`src/rtl/arch_map_retire_pkg.sv`:
```
// Shared types and sizes for the retire-side architectural map table.
// The physical register index width comes from the PR macro (defaults to 6).
`ifndef PR
`define PR 6
`endif

package arch_map_retire_pkg;

  localparam int WAYS   = 3;
  localparam int AR_NUM = 32;
  localparam int AR_W   = 5;
  localparam int PR_W   = `PR;
  localparam int WAY_W  = $clog2(WAYS);

  typedef logic [PR_W-1:0] pr_t;
  typedef logic [AR_W-1:0] ar_t;

  typedef struct packed {
    logic valid;
    ar_t  ar;
    pr_t  pr;
  } retire_pkt_t;

endpackage

```
`src/rtl/arch_map_retire_told_chain.sv`:
```
// amt_told_chain: combinational Told resolution across the retire group.
// Arch 0 never counts as a write; younger same-arch ways forward the PR of
// the older way instead of the stale AMT value.
module amt_told_chain
  import arch_map_retire_pkg::*;
(
  input  retire_pkt_t [WAYS-1:0]              pkt,
  input  logic        [AR_NUM-1:0][PR_W-1:0]  amt,
  output logic        [WAYS-1:0][PR_W-1:0]    told,
  output logic        [WAYS-1:0]              eff,
  output logic        [AR_NUM-1:0]            wr_en,
  output logic        [AR_NUM-1:0][WAY_W-1:0] wr_sel
);

  // Per-way effective flag and previous committed PR (oldest way first).
  always_comb begin
    eff  = '0;
    told = '0;
    for (int k = 0; k < WAYS; k++) begin
      eff[k]  = pkt[k].valid && (pkt[k].ar != '0);
      told[k] = amt[pkt[k].ar];
      for (int j = 0; j < WAYS; j++) begin
        if (j < k && eff[j] && pkt[j].ar == pkt[k].ar)
          told[k] = pkt[j].pr;
      end
    end
  end

  // Per-arch write enable; the youngest effective writer wins.
  always_comb begin
    wr_en  = '0;
    wr_sel = '0;
    for (int a = 0; a < AR_NUM; a++) begin
      for (int k = 0; k < WAYS; k++) begin
        if (eff[k] && pkt[k].ar == AR_W'(a)) begin
          wr_en[a]  = 1'b1;
          wr_sel[a] = WAY_W'(k);
        end
      end
    end
  end

endmodule

```
`src/rtl/arch_map_retire.sv`:
```
// arch_map_retire: committed arch->PR map plus registered free requests
// back to the free list. Optional macro ARCH_MAP_CHECK_EN adds a sticky
// amt_error flag and an amt_display copy of the map.
module arch_map_retire
  import arch_map_retire_pkg::*;
(
  input  logic                           clock,
  input  logic                           reset,
  input  logic [WAYS-1:0]                RetireEN,
  input  logic [WAYS-1:0][AR_W-1:0]      RetireArch,
  input  logic [WAYS-1:0][PR_W-1:0]      RetirePR,
  input  logic                           BPRecoverEN,
  output logic [WAYS-1:0]                FreeEN,
  output logic [WAYS-1:0][PR_W-1:0]      FreeReg,
`ifdef ARCH_MAP_CHECK_EN
  output logic                           amt_error,
  output logic [AR_NUM-1:0][PR_W-1:0]    amt_display,
`endif
  output logic [AR_NUM-1:0][PR_W-1:0]    AMTSnapshot
);

  retire_pkt_t [WAYS-1:0]              pkt;
  logic        [AR_NUM-1:0][PR_W-1:0]  amt_q;
  logic        [WAYS-1:0][PR_W-1:0]    told;
  logic        [WAYS-1:0]              eff;
  logic        [AR_NUM-1:0]            wr_en;
  logic        [AR_NUM-1:0][WAY_W-1:0] wr_sel;

  // Recovery does not stall retire; the snapshot is simply the current map.
  logic unused_recover;
  assign unused_recover = BPRecoverEN;

  // Pack the ROB retire ports into per-way packets.
  always_comb begin
    for (int k = 0; k < WAYS; k++) begin
      pkt[k].valid = RetireEN[k];
      pkt[k].ar    = RetireArch[k];
      pkt[k].pr    = RetirePR[k];
    end
  end

  amt_told_chain u_told_chain (
    .pkt    (pkt),
    .amt    (amt_q),
    .told   (told),
    .eff    (eff),
    .wr_en  (wr_en),
    .wr_sel (wr_sel)
  );

  // AMT update: identity at reset, youngest effective writer per entry.
  always_ff @(posedge clock or negedge reset) begin
    if (!reset) begin
      for (int a = 0; a < AR_NUM; a++)
        amt_q[a] <= PR_W'(a);
    end else begin
      for (int a = 0; a < AR_NUM; a++)
        if (wr_en[a])
          amt_q[a] <= RetirePR[wr_sel[a]];
    end
  end

  // Registered free requests, one cycle after retire; idle ways carry zero.
  always_ff @(posedge clock or negedge reset) begin
    if (!reset) begin
      FreeEN  <= '0;
      FreeReg <= '0;
    end else begin
      FreeEN <= eff;
      for (int k = 0; k < WAYS; k++)
        FreeReg[k] <= eff[k] ? told[k] : '0;
    end
  end

  assign AMTSnapshot = amt_q;

`ifdef ARCH_MAP_CHECK_EN
  logic err_now;

  // Flag a retiring PR that equals its Told or is still mapped elsewhere.
  always_comb begin
    err_now = 1'b0;
    for (int k = 0; k < WAYS; k++) begin
      if (eff[k]) begin
        if (RetirePR[k] == told[k])
          err_now = 1'b1;
        for (int a = 0; a < AR_NUM; a++)
          if (amt_q[a] == RetirePR[k] && !wr_en[a])
            err_now = 1'b1;
      end
    end
  end

  // Sticky error, cleared only by reset.
  always_ff @(posedge clock or negedge reset) begin
    if (!reset)
      amt_error <= 1'b0;
    else if (err_now)
      amt_error <= 1'b1;
  end

  assign amt_display = amt_q;
`endif

endmodule
```
`config.mk`:
```
export PLATFORM = asap7
export DESIGN_NAME = arch_map_retire
export DESIGN_NICKNAME = d
export VERILOG_FILES = /design/src/rtl/arch_map_retire_pkg.sv /design/src/rtl/arch_map_retire_told_chain.sv /design/src/rtl/arch_map_retire.sv
export SDC_FILE = /design/constraint.sdc
export NUM_CORES = 1
export LEC_CHECK = 0
export BUFFER_PORTS_ARGS = -buffer_cell BUFx2_ASAP7_75t_R
export CORE_ASPECT_RATIO = 0.9
export CORE_UTILIZATION = 45
export CORNER = TC
export CTS_CLUSTER_DIAMETER = 10
export DETAILED_ROUTE_END_ITERATION = 16
export PLACE_DENSITY = 0.64
export SLEW_MARGIN = 10
export SYNTH_ARGS = -nofsm -noshare
export SYNTH_HDL_FRONTEND = slang
export SYNTH_SLANG_ARGS = --single-unit
export TNS_END_PERCENT = 5
```
`constraint.sdc`:
```
# times in ps, capacitances in fF
create_clock -name clock -period 500 [get_ports clock]
set_input_delay 50 -clock clock [delete_from_list [all_inputs] [get_ports clock]]
set_output_delay 50 -clock clock [all_outputs]
set_load 0.5 [all_outputs]
```
`asap7_excerpts/config.mk`:
```
# From asap7/config.mk (excerpt)
# The design's config.mk overrides what is set with ?=.
export DONT_USE_CELLS          = *x1p*_ASAP7* *xp*_ASAP7*
export DONT_USE_CELLS          += SDF* ICG*
export MIN_ROUTING_LAYER       ?= M2
export MIN_CLK_ROUTING_LAYER   ?= M4
export MAX_ROUTING_LAYER       ?= M7
```
`asap7_excerpts/tech.lef`:
```
# From asap7/lef/asap7_tech_1x_201209.lef (excerpt)
LAYER M2
  TYPE ROUTING ;
  DIRECTION HORIZONTAL ;
  WIDTH 0.018 ;
  PITCH 0.045 0.036 ;
END M2
LAYER M3
  TYPE ROUTING ;
  DIRECTION VERTICAL ;
  PITCH 0.036 ;
  WIDTH 0.018 ;
END M3
LAYER M4
  TYPE ROUTING ;
  DIRECTION HORIZONTAL ;
  PITCH 0.048 ;
  WIDTH 0.024 ;
END M4
LAYER M5
  TYPE ROUTING ;
  DIRECTION VERTICAL ;
  PITCH 0.048 ;
  WIDTH 0.024 ;
END M5
LAYER M6
  TYPE ROUTING ;
  DIRECTION HORIZONTAL ;
  PITCH 0.064 ;
  WIDTH 0.032 ;
END M6
LAYER M7
  TYPE ROUTING ;
  DIRECTION VERTICAL ;
  PITCH 0.064 ;
  WIDTH 0.032 ;
  TYPE ROUTING ;
  DIRECTION VERTICAL ;
END M7
# From asap7/lef/asap7sc7p5t_28_R_1x_220121a.lef (excerpt)
SITE asap7sc7p5t
  CLASS CORE ;
  SIZE 0.054 BY 0.270 ;
END asap7sc7p5t
```
`asap7_excerpts/setRC.tcl`:
```
# From asap7/setRC.tcl (excerpt)
# kohm/um and fF/um, for estimates until the routed wires are extracted.
set_layer_rc -layer M2 -resistance 4.62311E-02 -capacitance 1.84542E-01
set_layer_rc -layer M3 -resistance 3.63251E-02 -capacitance 1.53955E-01
set_layer_rc -layer M4 -resistance 2.03083E-02 -capacitance 1.89434E-01
set_layer_rc -layer M5 -resistance 1.93005E-02 -capacitance 1.71593E-01
set_layer_rc -layer M6 -resistance 1.18619E-02 -capacitance 1.76146E-01
set_layer_rc -layer M7 -resistance 1.25311E-02 -capacitance 1.47030E-01
set_wire_rc -signal -resistance 3.23151E-02 -capacitance 1.73323E-01
set_wire_rc -clock -resistance 5.13971E-02 -capacitance 1.44549E-01
```
`asap7_excerpts/cells.lib`:
```
/* Parts of the Liberty data used for synthesis and timing (excerpt, values as in the source). It
   holds, for a selection of cell families, the type with the most instances after synthesis of run
   1. It also covers part of the worst setup path after layout of run 1. Delay tables are given for
   some arcs of that path. Units and nominal conditions, the same in each file, are given once.
   Everything else is left out. */
/* asap7/lib/NLDM/asap7sc7p5t_AO_RVT_TT_nldm_211120.lib.gz */
library (asap7sc7p5t_AO_RVT_TT_nldm_211120) {
  delay_model : table_lookup;
  capacitive_load_unit (1,ff);
  leakage_power_unit : "1pW";
  time_unit : "1ps";
  voltage_unit : "1V";
  nom_temperature : 25;
  nom_voltage : 0.7;
  operating_conditions (PVT_0P7V_25C) {
    process : 1;
    temperature : 25;
    voltage : 0.7;
  }
  cell (AO21x1_ASAP7_75t_R) {
    area : 0.08748;
    leakage_power () {
      value : 121.333;
    }
    pin (Y) {
      direction : output;
      function : "(A1 * A2) + (B)";
    }
    pin (A1) {
      direction : input;
      capacitance : 0.556025;
    }
    pin (A2) {
      direction : input;
      capacitance : 0.57002;
    }
    pin (B) {
      direction : input;
      capacitance : 0.570737;
    }
  }
}
/* asap7/lib/NLDM/asap7sc7p5t_INVBUF_RVT_TT_nldm_220122.lib.gz */
library (asap7sc7p5t_INVBUF_RVT_TT_nldm_211120) {
  lu_table_template (delay_template_7x7_x1) {
    variable_1 : input_net_transition;
    variable_2 : total_output_net_capacitance;
  }
  cell (BUFx2_ASAP7_75t_R) {
    area : 0.0729;
    pin (Y) {
      direction : output;
      function : "A";
      timing () {
        related_pin : "A";
        timing_sense : positive_unate;
        timing_type : combinational;
        cell_fall (delay_template_7x7_x1) {
          index_1 ("5, 10, 20, 40, 80, 160, 320");
          index_2 ("1.44, 2.88, 5.76, 11.52, 23.04, 46.08, 92.16");
          values ( \
            "18.469, 21.5177, 26.7805, 36.4587, 55.2937, 92.8053, 167.651", \
            "20.1543, 23.2247, 28.4881, 38.1668, 57.0363, 94.5265, 169.396", \
            "23.8343, 26.8191, 32.0155, 41.7962, 60.6564, 98.2173, 173.081", \
            "30.2713, 33.4216, 38.7057, 48.4234, 67.1997, 104.667, 179.54", \
            "39.1506, 42.5447, 48.1008, 57.9234, 76.8625, 114.324, 189.127", \
            "51.4428, 55.2048, 61.1634, 71.2342, 90.1515, 127.804, 202.553", \
            "67.8243, 72.1925, 78.8022, 89.4095, 108.375, 145.638, 220.33" \
          );
        }
      }
    }
    pin (A) {
      direction : input;
      capacitance : 0.534279;
    }
  }
  cell (INVx1_ASAP7_75t_R) {
    area : 0.04374;
    leakage_power () {
      value : 51.1588;
    }
    pin (Y) {
      direction : output;
      function : "!A";
      timing () {
        related_pin : "A";
        timing_sense : negative_unate;
        timing_type : combinational;
        cell_rise (delay_template_7x7_x1) {
          index_1 ("5, 10, 20, 40, 80, 160, 320");
          index_2 ("0.72, 1.44, 2.88, 5.76, 11.52, 23.04, 46.08");
          values ( \
            "6.90715, 9.84125, 15.5755, 26.9756, 49.6911, 95.0852, 185.841", \
            "8.69936, 11.6159, 17.3129, 28.738, 51.4415, 96.774, 187.526", \
            "11.5932, 15.2686, 21.1646, 32.4575, 55.0418, 100.506, 191.151", \
            "15.6899, 20.6986, 28.2361, 39.9619, 62.513, 107.798, 198.791", \
            "21.0838, 28.1233, 38.7407, 54.3196, 77.9532, 123.03, 213.516", \
            "28.5652, 38.3047, 53.061, 74.7708, 106.1, 154.007, 243.749", \
            "38.8422, 52.0426, 72.259, 102.852, 146.785, 210.057, 305.864" \
          );
        }
      }
    }
    pin (A) {
      direction : input;
      capacitance : 0.619928;
    }
  }
}
/* asap7/lib/NLDM/asap7sc7p5t_OA_RVT_TT_nldm_211120.lib.gz */
library (asap7sc7p5t_OA_RVT_TT_nldm_211120) {
  cell (OA211x2_ASAP7_75t_R) {
    area : 0.11664;
    leakage_power () {
      value : 158.446;
    }
    pin (Y) {
      direction : output;
      function : "(A1 * B * C) + (A2 * B * C)";
    }
    pin (A1) {
      direction : input;
      capacitance : 0.488092;
    }
    pin (A2) {
      direction : input;
      capacitance : 0.516908;
    }
    pin (B) {
      direction : input;
      capacitance : 0.393812;
    }
    pin (C) {
      direction : input;
      capacitance : 0.404454;
    }
  }
}
/* asap7/lib/NLDM/asap7sc7p5t_SIMPLE_RVT_TT_nldm_211120.lib.gz */
library (asap7sc7p5t_SIMPLE_RVT_TT_nldm_211120) {
  lu_table_template (delay_template_7x7_x1) {
    variable_1 : input_net_transition;
    variable_2 : total_output_net_capacitance;
  }
  cell (AND4x1_ASAP7_75t_R) {
    area : 0.10206;
    pin (Y) {
      direction : output;
      function : "(A * B * C * D)";
      timing () {
        related_pin : "A";
        timing_sense : positive_unate;
        timing_type : combinational;
        cell_rise (delay_template_7x7_x1) {
          index_1 ("5, 10, 20, 40, 80, 160, 320");
          index_2 ("0.72, 1.44, 2.88, 5.76, 11.52, 23.04, 46.08");
          values ( \
            "26.4162, 30.5538, 37.5555, 49.8117, 72.9478, 118.481, 209.32", \
            "27.5484, 31.7214, 38.6715, 50.9295, 74.0567, 119.622, 210.427", \
            "30.1695, 34.3027, 41.2806, 53.5437, 76.6847, 122.23, 213.064", \
            "35.3455, 39.5415, 46.5247, 58.8428, 82.0134, 127.564, 218.403", \
            "42.5399, 46.7576, 53.8977, 66.5194, 89.9489, 135.52, 226.378", \
            "53.2209, 57.5079, 64.6794, 77.1649, 100.572, 146.763, 237.737", \
            "67.9885, 72.8673, 80.2046, 92.7084, 116.077, 162.231, 253.796" \
          );
        }
      }
    }
    pin (A) {
      direction : input;
      capacitance : 0.59462;
    }
    pin (B) {
      direction : input;
      capacitance : 0.552521;
    }
    pin (C) {
      direction : input;
      capacitance : 0.549304;
    }
    pin (D) {
      direction : input;
      capacitance : 0.567779;
    }
  }
  cell (NAND2x1_ASAP7_75t_R) {
    area : 0.08748;
    leakage_power () {
      value : 91.2355;
    }
    pin (Y) {
      direction : output;
      function : "(!A) + (!B)";
    }
    pin (A) {
      direction : input;
      capacitance : 0.990183;
    }
    pin (B) {
      direction : input;
      capacitance : 0.990331;
    }
  }
}
```
# Word level (Yosys, flattened, before mapping)
# Cells that the tools add are included.
# op_classes
magnitude_cmp,35
eq_ne,96
mux,236
reduce_logical,108
# ops
operator,count
6-bit binary-select mux with 2-bit select,32
6-bit two-way mux,41
5-bit == test (second input constant),48
1-bit two-way mux,128
5-bit by 4-bit == test with 1-bit output (second input constant),24
1-bit logical AND,102
2-bit by 3-bit less-than comparator with 1-bit output (second input constant),32
6-bit binary-select mux with 5-bit select,3
2-bit two-way mux,32
5-bit by 3-bit == test with 1-bit output (second input constant),12
5-bit by 2-bit == test with 1-bit output (second input constant),6
5-bit by 6-bit less-than comparator with 1-bit output (second input constant),3
5-bit by 1-bit == test with 1-bit output (second input constant),3
5-bit == test,3
5-bit logical NOT,3
5-bit nonzero test,3
# word_totals
reg_bits,213
inputBits,39
output_inout_bits,213

# Logic depth before layout (Yosys ltp)
# Gate-level depths: netlist of run 1.
# logic_depth
ltp_word,7
mapped_depth,10

# By module
# A second synthesis of run 1 with hierarchy kept.
# hier_totals
cells_unflattened,2671
hier_area_um2,311.400
# by_module_without_submodules
module,instances,cells_each,area_each_um2,seq_area_each_um2
arch_map_retire,1,1395,189.219,80.744
amt_told_chain,1,1276,122.180,0.000

# Worst setup path after synthesis of run 1
# OpenSTA, ideal clock, no wires.
# synth_path
path_type,input to register
startpoint,input RetireEN[2]
endpoint,"register amt_q, in the netlist AMTSnapshot[164]"
setup_ps,18.8
t_arrival_ps,272.8
setup_slack_ps,208.4
path_stages,10
path_buffers,4
path_cell_list,BUFx3 -> AND4x1 -> BUFx3 -> AND3x1 -> BUFx6f -> NOR2x2 -> OA21x2 -> BUFx6f -> NAND2x1 -> OA21x2
# synth_via
elab_chain_cells,5
word_cells_on_any_way,6
classes_between,4 x mux; 2 x reduce/logical
# synth_lines
element,line,source
"start, declared",arch_map_retire.sv:9,"input logic [WAYS-1:0] RetireEN,"
1-bit logical AND *,arch_map_retire_told_chain.sv:20,eff[k] = pkt[k].valid && (pkt[k].ar != '0);
1-bit logical AND *,arch_map_retire_told_chain.sv:35,if (eff[k] && pkt[k].ar == AR_W'(a)) begin
2-bit two-way mux,arch_map_retire_told_chain.sv:35,
6-bit binary-select mux with 2-bit select,arch_map_retire.sv:59,amt_q[a] <= RetirePR[wr_sel[a]];
6-bit two-way mux (implied by the code),arch_map_retire.sv:59,
"end signal, assigned by index",arch_map_retire.sv:55,amt_q[a] <= PR_W'(a);
"end signal, assigned by index",arch_map_retire.sv:59,
"end, declared",arch_map_retire.sv:23,logic [AR_NUM-1:0][PR_W-1:0] amt_q;
# Every way passes the cells marked *; elsewhere a longest branch is shown, timed or not. The select of a mux whose other input is x is not followed.
# A chain may end at the register's enable or synchronous reset.

# Final worst setup path of run 1
# layout_path
startpoint,input RetireArch[14] (netlist name)
endpoint,"register amt_q, in the netlist AMTSnapshot[77]"
# layout_via
elab_chain_cells,6
word_cells_on_any_way,8
classes_between,1 x eq/ne; 4 x mux; 3 x reduce/logical
# layout_lines
element,line,source
"start, declared",arch_map_retire.sv:10,"input logic [WAYS-1:0][AR_W-1:0] RetireArch,"
5-bit nonzero test,arch_map_retire_told_chain.sv:20,
1-bit logical AND,arch_map_retire_told_chain.sv:20,
1-bit logical AND *,arch_map_retire_told_chain.sv:35,
2-bit two-way mux,arch_map_retire_told_chain.sv:35,
6-bit binary-select mux with 2-bit select,arch_map_retire.sv:59,
6-bit two-way mux (implied by the code),arch_map_retire.sv:59,
# Marks and branches as above.

# Use of the excerpt's cells after synthesis of run 1
# synth_cell_usage
cell,count,area_um2
NAND2x1,346,30.268
AO21x1,262,22.920
OA211x2,255,29.743
INVx1,229,10.016
BUFx2,148,10.789
AND4x1,11,1.123
other types (39),1173,185.370
total,2424,290.229

# Cell delays on the worst setup path of the routed design of run 1
# With extracted wires. A load is pins plus wire; the timer also models wire resistance, so a delay can differ from the table's value at that load.
# layout_path_start
path_type,input to register
input_arrival_ps,50.0
# layout_arcs
cell,pins,edge_in_out,wire_delay_in_ps,in_slew_ps,load_cap_fF,arc_delay_ps
BUFx2,A to Y,fall to fall,0.1,0.3,12.01,33.6
INVx1,A to Y,fall to rise,1.5,49.1,15.04,78.1
BUFx3,A to Y,rise to rise,5.2,144.4,3.50,43.8
AND4x1,A to Y,rise to rise,0.2,18.5,7.41,58.8
AOI21x1,B to Y,rise to fall,1.3,76.0,3.91,34.2
OA21x2,B to Y,fall to fall,0.3,56.0,10.53,47.3
NAND2x1,B to Y,fall to rise,0.6,46.2,0.94,20.3
OA21x2,B to Y,rise to rise,0.1,21.4,0.76,23.8
# layout_capture
t_arrival_ps,399.4
required_ps,565.6
setup_slack_ps,166.2

==> results.cfg, run 1 <==
[global_routing]
grt_remaining_overflow = 0
grt_max_degree = 64
grt_pass1_wl_mm = 15.25
track_usage = 0.1697
grt_pass1_vias = 22953

[floorplan]
die-area_sq_um = 750.6
num_rows = 88
die_w_microns = 28.77
start_util = 0.4570
die_y_microns = 26.09
num_io_pins = 252
core_area_sq_um = 635.1

[worst_setup_path]
crit_path_max_incr_delay_ps = 78
worst-r2r-cell-count = 6
crit_top_cell = OA21x2
timing.rr.start = AMTSnapshot[138]
worstSetupStartpointType = input pin
cp.required_ps = 566
cp-end-kind = register
r2r-end = FreeReg[0]
cp.arrival_ps = 399
cpMaxStageDelayCell = INVx1
cp_max_fo = 12
cp.buffers_inverters = 3
cp_top_family = buffers and inverters
r2r_setup_slack_ps = 202
critical_path_class = input pin to register
path_cells = BUFx2, INVx1, BUFx3, AND4x1, AOI21x1, OA21x2, NAND2x1, OA21x2

[cts]
clk_latency_ps = 90
cts_root_buffer = BUFx8
cts_setup_buffers = 0
cts.htree.levels = 1
clock-sinks = 207
cts_tree = built
clock_path_buffers = 3
cts_hold_buf = 3
clk_pin_slew_ps = 15
cts.repair.resized = 0
cts_buffers = 16

[routing]
wl_per_cell_microns = 3.786
drt-initial-drc-count = 1020
drt_wl_total_mm = 11.10
ant_nets = 0
via_per_inst = 9.428
drc = 0
vias = 27634
drtPass1Iterations = 5

[run]
max-cap-violations = 0

[placed_design]
gp_congestion = 0.6873
dpl.hpwl_mm = 7.671
io_buffers = 244
dp_slack_ps = 89.92

[pwr]
cellLeakagePower_nw = 213.0
peakVddDrop_v = 0.003350
cellPowerDensity_nw_per_um2 = 7220

[sta]
rsz0062_at_grt = false
fmax_mhz = 2996
setup_tns_ps = 0
setup-violations-final = 0
period_needed_ps = 333.8
whs_ps = 7.446
slew_violations = 0
hold_viol = 0
setup_ws_ps = 166.2
finalClockSkew_ps = 7.843
relSlewSlack = 0.3411
final.period_utilization = 0.6676
tightest_slew_ps = 210.8

[cells_and_area]
drive_gt1_frac = 0.3129
area_growth_pct = 8.118
num-nets-final = 2739
final_util = 0.4941
antenna_cells = 0

[worst_hold_path]
hold-path-cell-count = 2
hold_path_end = FreeEN[0]
hp-start = RetireEN[0]
min_path_type = input pin to register

[status]
status = finished clean

[logic_synthesis]
yosysWarnings = 1
yosys.cell_types.count = 45
ys_top_cells_by_area = DFFASRHQNx1 27%, NAND2x1 10%, OA211x2 10%
synth_area_sq_um = 290.2
synth_area_per_cell_sq_um = 0.1197
synth_top_area_share = 0.2704
ys_seq_elements = 207
synth_ff_type = DFFASRHQNx1
synthCells = 2424
synth_largest_area_cell = DFFASRHQNx1
async_flop_share = 1.000
synth_seq_area_share = 0.2704
cells in the final DEF, fill, tap and decap left out, types with 8 or more instances in the layout:
cell,instances
AO222x2,25
XNOR2x2,14
DFFASRHQNx1,207
AND4x1,11
OA33x2,11
AO21x2,9
OR3x1,90
AO32x1,24
BUFx3,27
TIEHIx1,207
INVx1,229
BUFx2,246
AND2x2,57
OA21x2,114
AO21x1,262
AO221x1,84
AND3x1,129
BUFx16f,14
NAND2x1,346
AOI21x1,20
AO22x1,93
BUFx6f,11
AND4x2,8
AND5x2,10
OA211x2,255
NOR2x1,122
NOR2x2,8
OR4x1,11
cell families (layout without fill, tap and decap cells):
kind of cell / after synthesis / count (layout) / synth area share
other: 2 / 213 / 0.0003014
buffers and inverters: 475 / 550 / 0.1088
AND/OR/NAND/NOR: 816 / 816 / 0.2593
XOR/XNOR: 15 / 15 / 0.008339
flip-flops: 207 / 207 / 0.2704
AO/OA/AOI/OAI: 909 / 909 / 0.3529
worst reg2reg max path, stage by stage (launching register included):
cell and delay, ps:
DFFASRHQNx1 88, NAND2x1 16, OA211x2 40, OR3x1 30, AO32x1 38, OR3x1 36
OA211x2 42
state kept, by name, summed over array words and instances (netlist names):
register	flops
AMTSnapshot	186
FreeEN	3
FreeReg	18
report_power, final:
part           internal, mW  switching (mW)  total [mW]  leakage (nW)
sequential            0.614           0.184       0.798          36.7
clock                 0.248           0.212       0.459          9.84
combinational         0.515           0.493        1.01           166
routing by layer:
metal | wire length, microns | up-vias | GRT usage
M1 | - | 9076 | -
M4 | 1996 | 487 | 0.07627
M6 | 12 | 6 | 0.0006604
M7 | 6 | - | 0.0003000
M2 | 3400 | 14849 | 0.3724
M3 | 5165 | 3197 | 0.3365
M5 | 514 | 19 | 0.04543
worst max path at each step:
stage	slack, ps	start	to	cells past startpoint
floorplan	208	RetireEN[2]	AMTSnapshot[164]	10
global placement	92	RetireArch[14]	AMTSnapshot[55]	7
detailed placement	90	RetireArch[14]	AMTSnapshot[34]	7
CTS	180	RetireArch[14]	AMTSnapshot[77]	8
global route	169	RetireArch[14]	AMTSnapshot[77]	8
finish	166	RetireArch[14]	AMTSnapshot[77]	8
synthesized netlist by cell type, types with 14 or more instances:
| library cell | instances |
|---|---|
| AND2x2 | 57 |
| AND3x1 | 129 |
| AO21x1 | 262 |
| AO221x1 | 84 |
| AO222x2 | 25 |
| AO22x1 | 93 |
| AO32x1 | 24 |
| AOI21x1 | 20 |
| BUFx2 | 148 |
| BUFx3 | 51 |
| BUFx4f | 15 |
| BUFx6f | 19 |
| DFFASRHQNx1 | 207 |
| INVx1 | 229 |
| NAND2x1 | 346 |
| NOR2x1 | 122 |
| OA211x2 | 255 |
| OA21x2 | 114 |
| OR3x1 | 90 |
| XNOR2x2 | 14 |
stage by stage:
| stage | instances | power [mW] | area [sq um] |
|---|---|---|---|
| final | 2931 | 2.265 | 313.8 |
| after global routing | 2931 | 2.324 | 313.8 |
| after CTS | 2930 | 2.249 | 313.7 |
| after detailed placement | 2899 | 1.795 | 306.6 |
| after global placement | 2899 | 1.786 | 306.6 |
| after floorplan | 2635 | 1.476 | 299.5 |
cell type report:
cell class                 count  area [sq um]
clock inverter                 6         1.152
tap                          221         6.444
timing repair buffer         285         22.10
clock buffer                  22         5.715
sequential                   207         78.47
tie                          213         9.317
fill                        3573         321.3
multi-input combinational   1740         180.1
inverter                     237         10.50
No activity file was read; power rests on OpenSTA's default activity.
==> inputs of run 2 (changes only) <==
ABC_AREA = 1   (was unset)
PLACE_DENSITY = 0.63   (was 0.64)
clock period = 320 ps   (was 500 ps; I/O delays follow)
==> results.cfg, run 2 <==
[cells_and_area]
final_cell_mix = 430 x NOR2x1, 343 x AOI21x1, 286 x INVx1
largest_reg_flops = 186
antenna_cells = 0
instances_no_fill = 3418
final_common_cell = NOR2x1
num-nets-final = 3210
area_growth_pct = 17.43
drive_gt1_frac = 0.2405
final_util = 0.5318

[floorplan]
die-area_sq_um = 817.3
num_io_pins = 252
core_area_sq_um = 702.4
num_rows = 93
die_w_microns = 30.02
die_y_microns = 27.22
start_util = 0.4528

[worst_setup_path]
cp.arrival_ps = 249
cp.buffers_inverters = 2
worstSetupStartpointType = register
critical_path_class = register to primary output
r2r-end = FreeReg[6]
cp-end-kind = primary output
r2r_setup_slack_ps = 55
path_cells = INVx1, BUFx2
timing.rr.start = AMTSnapshot[150]
cp.required_ps = 288
crit_path_start = AMTSnapshot[80]
cp_top_family = flip-flops
crit_path_max_incr_delay_ps = 83
cpMaxStageDelayCell = DFFASRHQNx1
worst-r2r-cell-count = 8
cp_max_fo = 3

[logic_synthesis]
async_flop_share = 1.000
ys_top_cells_by_count = 430 x NOR2x1, 343 x AOI21x1, 286 x INVx1
synth_area_sq_um = 318.0
yosys.cell_types.count = 38
ys_seq_elements = 207
synthCells = 2611
synth_seq_area_share = 0.2467
synth_most_common_cell = NOR2x1
synth_top_area_share = 0.2467
yosysWarnings = 1
synth_largest_area_cell = DFFASRHQNx1
synth_ff_type = DFFASRHQNx1
ys_top_cells_by_area = DFFASRHQNx1 25%, AOI21x1 13%, NOR2x1 12%
synth_area_per_cell_sq_um = 0.1218

[run]
max-cap-violations = 0

[pwr]
p_seq_frac = 0.322
cellPowerDensity_nw_per_um2 = 10220
switching_power_mw = 1.685
clockPowerShare = 0.224
cellLeakagePower_nw = 294.5
internal_power_mw = 2.132
peakVddDrop_v = 0.004309
p_sw_frac = 0.4414
pwr-share-comb = 0.454

[cts]
cts_root_buffer = BUFx8
cts.repair.resized = 0
cts_buffers = 20
clock-sinks = 207
cts.htree.levels = 1
clock_path_buffers = 3
clk_latency_ps = 95
cts_tree = built
cts_setup_buffers = 0
clk_pin_slew_ps = 16
cts_hold_buf = 21

[routing]
drtPass1Iterations = 4
via_per_inst = 8.764
wl_per_cell_microns = 3.760
drt-initial-drc-count = 516
dr_wl_m4_mm = 2.341
drc = 0
wl_m3_mm = 5.848
ant_nets = 0
top_layer = M7
vias = 29957
drt_wl_total_mm = 12.85
wl_m2_mm = 4.004

[worst_hold_path]
hp-start = RetirePR[9]
hold_path_end = AMTSnapshot[153]
min_path_type = input pin to register
hold-path-cell-count = 4

[global_routing]
track_usage = 0.1846
grt_remaining_overflow = 0
grt_pass1_vias = 25670
grt_pass1_wl_mm = 17.64
grt_max_degree = 76

[sta]
relSlewSlack = 0.4603
final.period_utilization = 0.8791
period_needed_ps = 281.3
setup-violations-final = 0
finalClockSkew_ps = 11.39
tightest_slew_ps = 172.7
fmax_mhz = 3555
slew_violations = 0
rsz0062_at_grt = false
hold_viol = 0

[status]
status = finished clean

[placed_design]
gp_congestion = 0.6712
io_buffers = 244
dpl.hpwl_mm = 9.805
dp_cells = 3361
[run 2: cell types whose count changed in the layout (fill, tap and decap cells not counted), sizes merged, moves of 97 or more]
| cell | change |
|---|---|
| AOI21 | +323 |
| NOR2 | +310 |
| OA211 | -255 |
| BUF | +242 |
| NAND2 | -166 |
| AOI22 | +158 |
| OAI21 | +156 |
| AO21 | -108 |
| NOR3 | +97 |
[run 2: per-layer routing]
layer	track usage	vias to the layer above
M1	-	9750
M6	0.00007595	2
M5	0.05444	10
M2	0.4127	16462
M4	0.08599	472
M7	0.0003429	-
M3	0.3547	3261
[run 2: worst max-delay path by stage]
stage | slack, ps | depth (start not counted) | end
6_report | 39 | 2 | AMTSnapshot[80]
5_1_grt | 38 | 2 | AMTSnapshot[80]
4_1_cts | 44 | 2 | AMTSnapshot[80]
3_5_place_dp | -13 | 10 | FreeReg[13]
3_3_place_gp | -12 | 10 | FreeReg[16]
2_1_floorplan | 0.1 | 11 | AMTSnapshot[30]
[run 2: stage by stage]
stage / instance area, sq um / setup TNS [ps] / setup slack [ps] / hold slack (ps) / power, mW
after floorplan: 327.3 / 0 / 0.1433 / 5.332 / 2.335
final: 373.5 / 0 / 38.68 / 3.387 / 3.817
after global placement: 363.1 / -103.7 / -12.29 / 41.14 / 2.918
after detailed placement: 363.1 / -178.8 / -13.43 / 42.96 / 2.937
after CTS: 373.5 / 0 / 43.90 / 0.06135 / 3.786
after global routing: 373.5 / 0 / 38.03 / 2.617 / 3.907
[run 2: final cells by class]
cell class	instances	area (sq um)
fill	3807	328.9
multi-input combinational	1896	209.3
sequential	207	78.47
timing repair buffer	528	47.02
inverter	305	13.69
tie	213	9.317
tap	233	6.794
clock buffer	21	6.299
clock inverter	15	2.610
[run 2: worst min-delay path: cells and delay by family]
kind / cells / cell delay, ps
buffers and inverters: 2 / 49
AO/OA/AOI/OAI: 2 / 28
[run 2: logic make-up after synthesis]
logic type,count (synthesis),synth area share
and+or+nand+nor,857,0.2718
AOI/OAI and AO/OA,1024,0.3787
buffers and inverters,506,0.09494
DFF,207,0.2467
other,2,0.0002751
xor gates and xnor gates,15,0.007564
[run 2: power by group through the flow]
stage / Clock [mW] / Combinational (mW) / Sequential [mW]
5_1_grt: 0.877 / 1.80 / 1.23
3_3_place_gp: 0 / 1.68 / 1.23
3_5_place_dp: 0 / 1.70 / 1.23
2_1_floorplan: 0 / 1.16 / 1.18
4_1_cts: 0.851 / 1.71 / 1.22
6_report: 0.856 / 1.73 / 1.23
==> inputs of run 3 (changes only) <==
CORE_ASPECT_RATIO = 1.5   (was 0.9)
==> results.cfg, run 3 (synthesis gave the netlist of run 2 again) <==
[status]
status = finished clean

[sta]
setup_ws_ps = 52.35
final.period_utilization = 0.8364
rsz0062_at_grt = false
finalClockSkew_ps = 9.291
tightest_slew_ps = 211.8
fmax_mhz = 3736
setup-violations-final = 0
hold_viol = 0
setup_tns_ps = 0
relSlewSlack = 0.3382
period_needed_ps = 267.7
slew_violations = 0

[worst_hold_path]
min_path_type = input pin to register
hold-path-cell-count = 4

[routing]
drtPass1Iterations = 4
wl_m3_mm = 6.582
wl_per_cell_microns = 3.781
wl_m2_mm = 3.690
ant_nets = 0
dr_wl_m4_mm = 1.883
drt_wl_total_mm = 13.03
drc = 0
via_per_inst = 8.615
drt-initial-drc-count = 593
vias = 29680

[cts]
cts.repair.resized = 0
clock-sinks = 207
clk_pin_slew_ps = 18
cts_tree = built
clock_path_buffers = 3
clk_latency_ps = 89
cts_buffers = 15
cts_root_buffer = BUFx8
cts.htree.levels = 1

[worst_setup_path]
worst-r2r-cell-count = 8
cpMaxStageDelayCell = DFFASRHQNx1
worstSetupStartpointType = register
cp-end-kind = primary output
cp_num_cells = 2
cp.arrival_ps = 236
cp_max_fo = 3
crit_path_max_incr_delay_ps = 78
cp_top_family = flip-flops
critical_path_class = register to primary output
cp.required_ps = 288
path_cells = INVx1, BUFx2
cp.buffers_inverters = 2

[floorplan]
num_io_pins = 252
start_util = 0.4533
die_w_microns = 23.71
num_rows = 120
die_y_microns = 34.56
die-area_sq_um = 819.3
core_area_sq_um = 701.6

[global_routing]
track_usage = 0.1853
grt_max_degree = 45
grt_remaining_overflow = 0
grt_pass1_wl_mm = 17.75
grt_pass1_vias = 25711

[pwr]
cellLeakagePower_nw = 297.6
cellPowerDensity_nw_per_um2 = 9773
peakVddDrop_v = 0.005510

[cells_and_area]
fillers = 3908
antenna_cells = 0
num-nets-final = 3236
final_cell_mix = 430 x NOR2x1, 343 x AOI21x1, 286 x INVx1
drive_gt1_frac = 0.2452
area_growth_pct = 17.58
final_common_cell = NOR2x1
instances_no_fill = 3445
largest_reg_flops = 186

[placed_design]
dp_cells = 3409
gp_congestion = 0.6964
dp_slack_ps = -16.50
dpl.hpwl_mm = 9.907
io_buffers = 244

[run]
max-cap-violations = 0
## run 3: cell count changes in the layout (fill, tap and decap cells not counted), moves of 3 or more
cell | before | now
BUFx2 | 263 | 254
BUFx10 | 3 | 6
BUFx6f | 68 | 79
BUFx16f | 18 | 12
BUFx3 | 193 | 224
## run 3: worst min-delay path: stages
cell and delay, ps:
BUFx2 15, BUFx2 31, AOI21x1 17, AOI21x1 9
## run 3: stage by stage
| stage | hold slack [ps] | util | power (mW) | area, sq um |
|---|---|---|---|---|
| floorplan | 5.332 | - | 2.335 | 327.3 |
| global placement | 39.57 | 0.5236 | 2.940 | 367.4 |
| detailed placement | 38.72 | 0.5236 | 2.956 | 367.4 |
| CTS | 0.2559 | 0.5330 | 3.622 | 374.0 |
| global route | 1.697 | 0.5330 | 3.739 | 374.0 |
| finish | 2.710 | 0.5330 | 3.655 | 374.0 |
## run 3: path summary, 6_finish.rpt
check,start,endpoint,slack (ps)
setup / recovery,AMTSnapshot[20],AMTSnapshot[20],52
hold reg to reg,AMTSnapshot[154],AMTSnapshot[154],59
setup reg to reg,AMTSnapshot[144],FreeReg[6],58
max in group asynchronous,reset,AMTSnapshot[81],199
min in group asynchronous,reset,AMTSnapshot[188],9
hold / removal,RetirePR[5],AMTSnapshot[101],3
## run 3: repair_timing
action	CTS	global route
hold endpoints to repair	88	0
hold buffers	11	0
setup buffers	0	0
## run 3: per-layer routing
layer  track usage  part of all wire  vias up
M7        0.003525            0.0026        -
M6       0.0009854           0.00061       10
M5         0.07609             0.063       10
M4         0.05384              0.14      432
M3          0.3964              0.51     2987
M2          0.3736              0.28    16444
M1               -                 -     9797
## run 3: final cells by class
type | instances | area, sq um | share of cell area
tap | 240 | 6.998 | 0.01871
sequential | 207 | 78.47 | 0.2098
multi-input combinational | 1896 | 209.3 | 0.5597
tie | 213 | 9.317 | 0.02491
timing repair buffer | 559 | 50.40 | 0.1348
clock inverter | 5 | 0.5249 | 0.001404
clock buffer | 20 | 5.263 | 0.01407
inverter | 305 | 13.69 | 0.03661
## run 3: power breakdown
part           switching, mW  internal (mW)  total, mW
Combinational           1.05          0.692       1.74
Sequential             0.238          0.995       1.23
Clock                  0.322          0.354      0.676
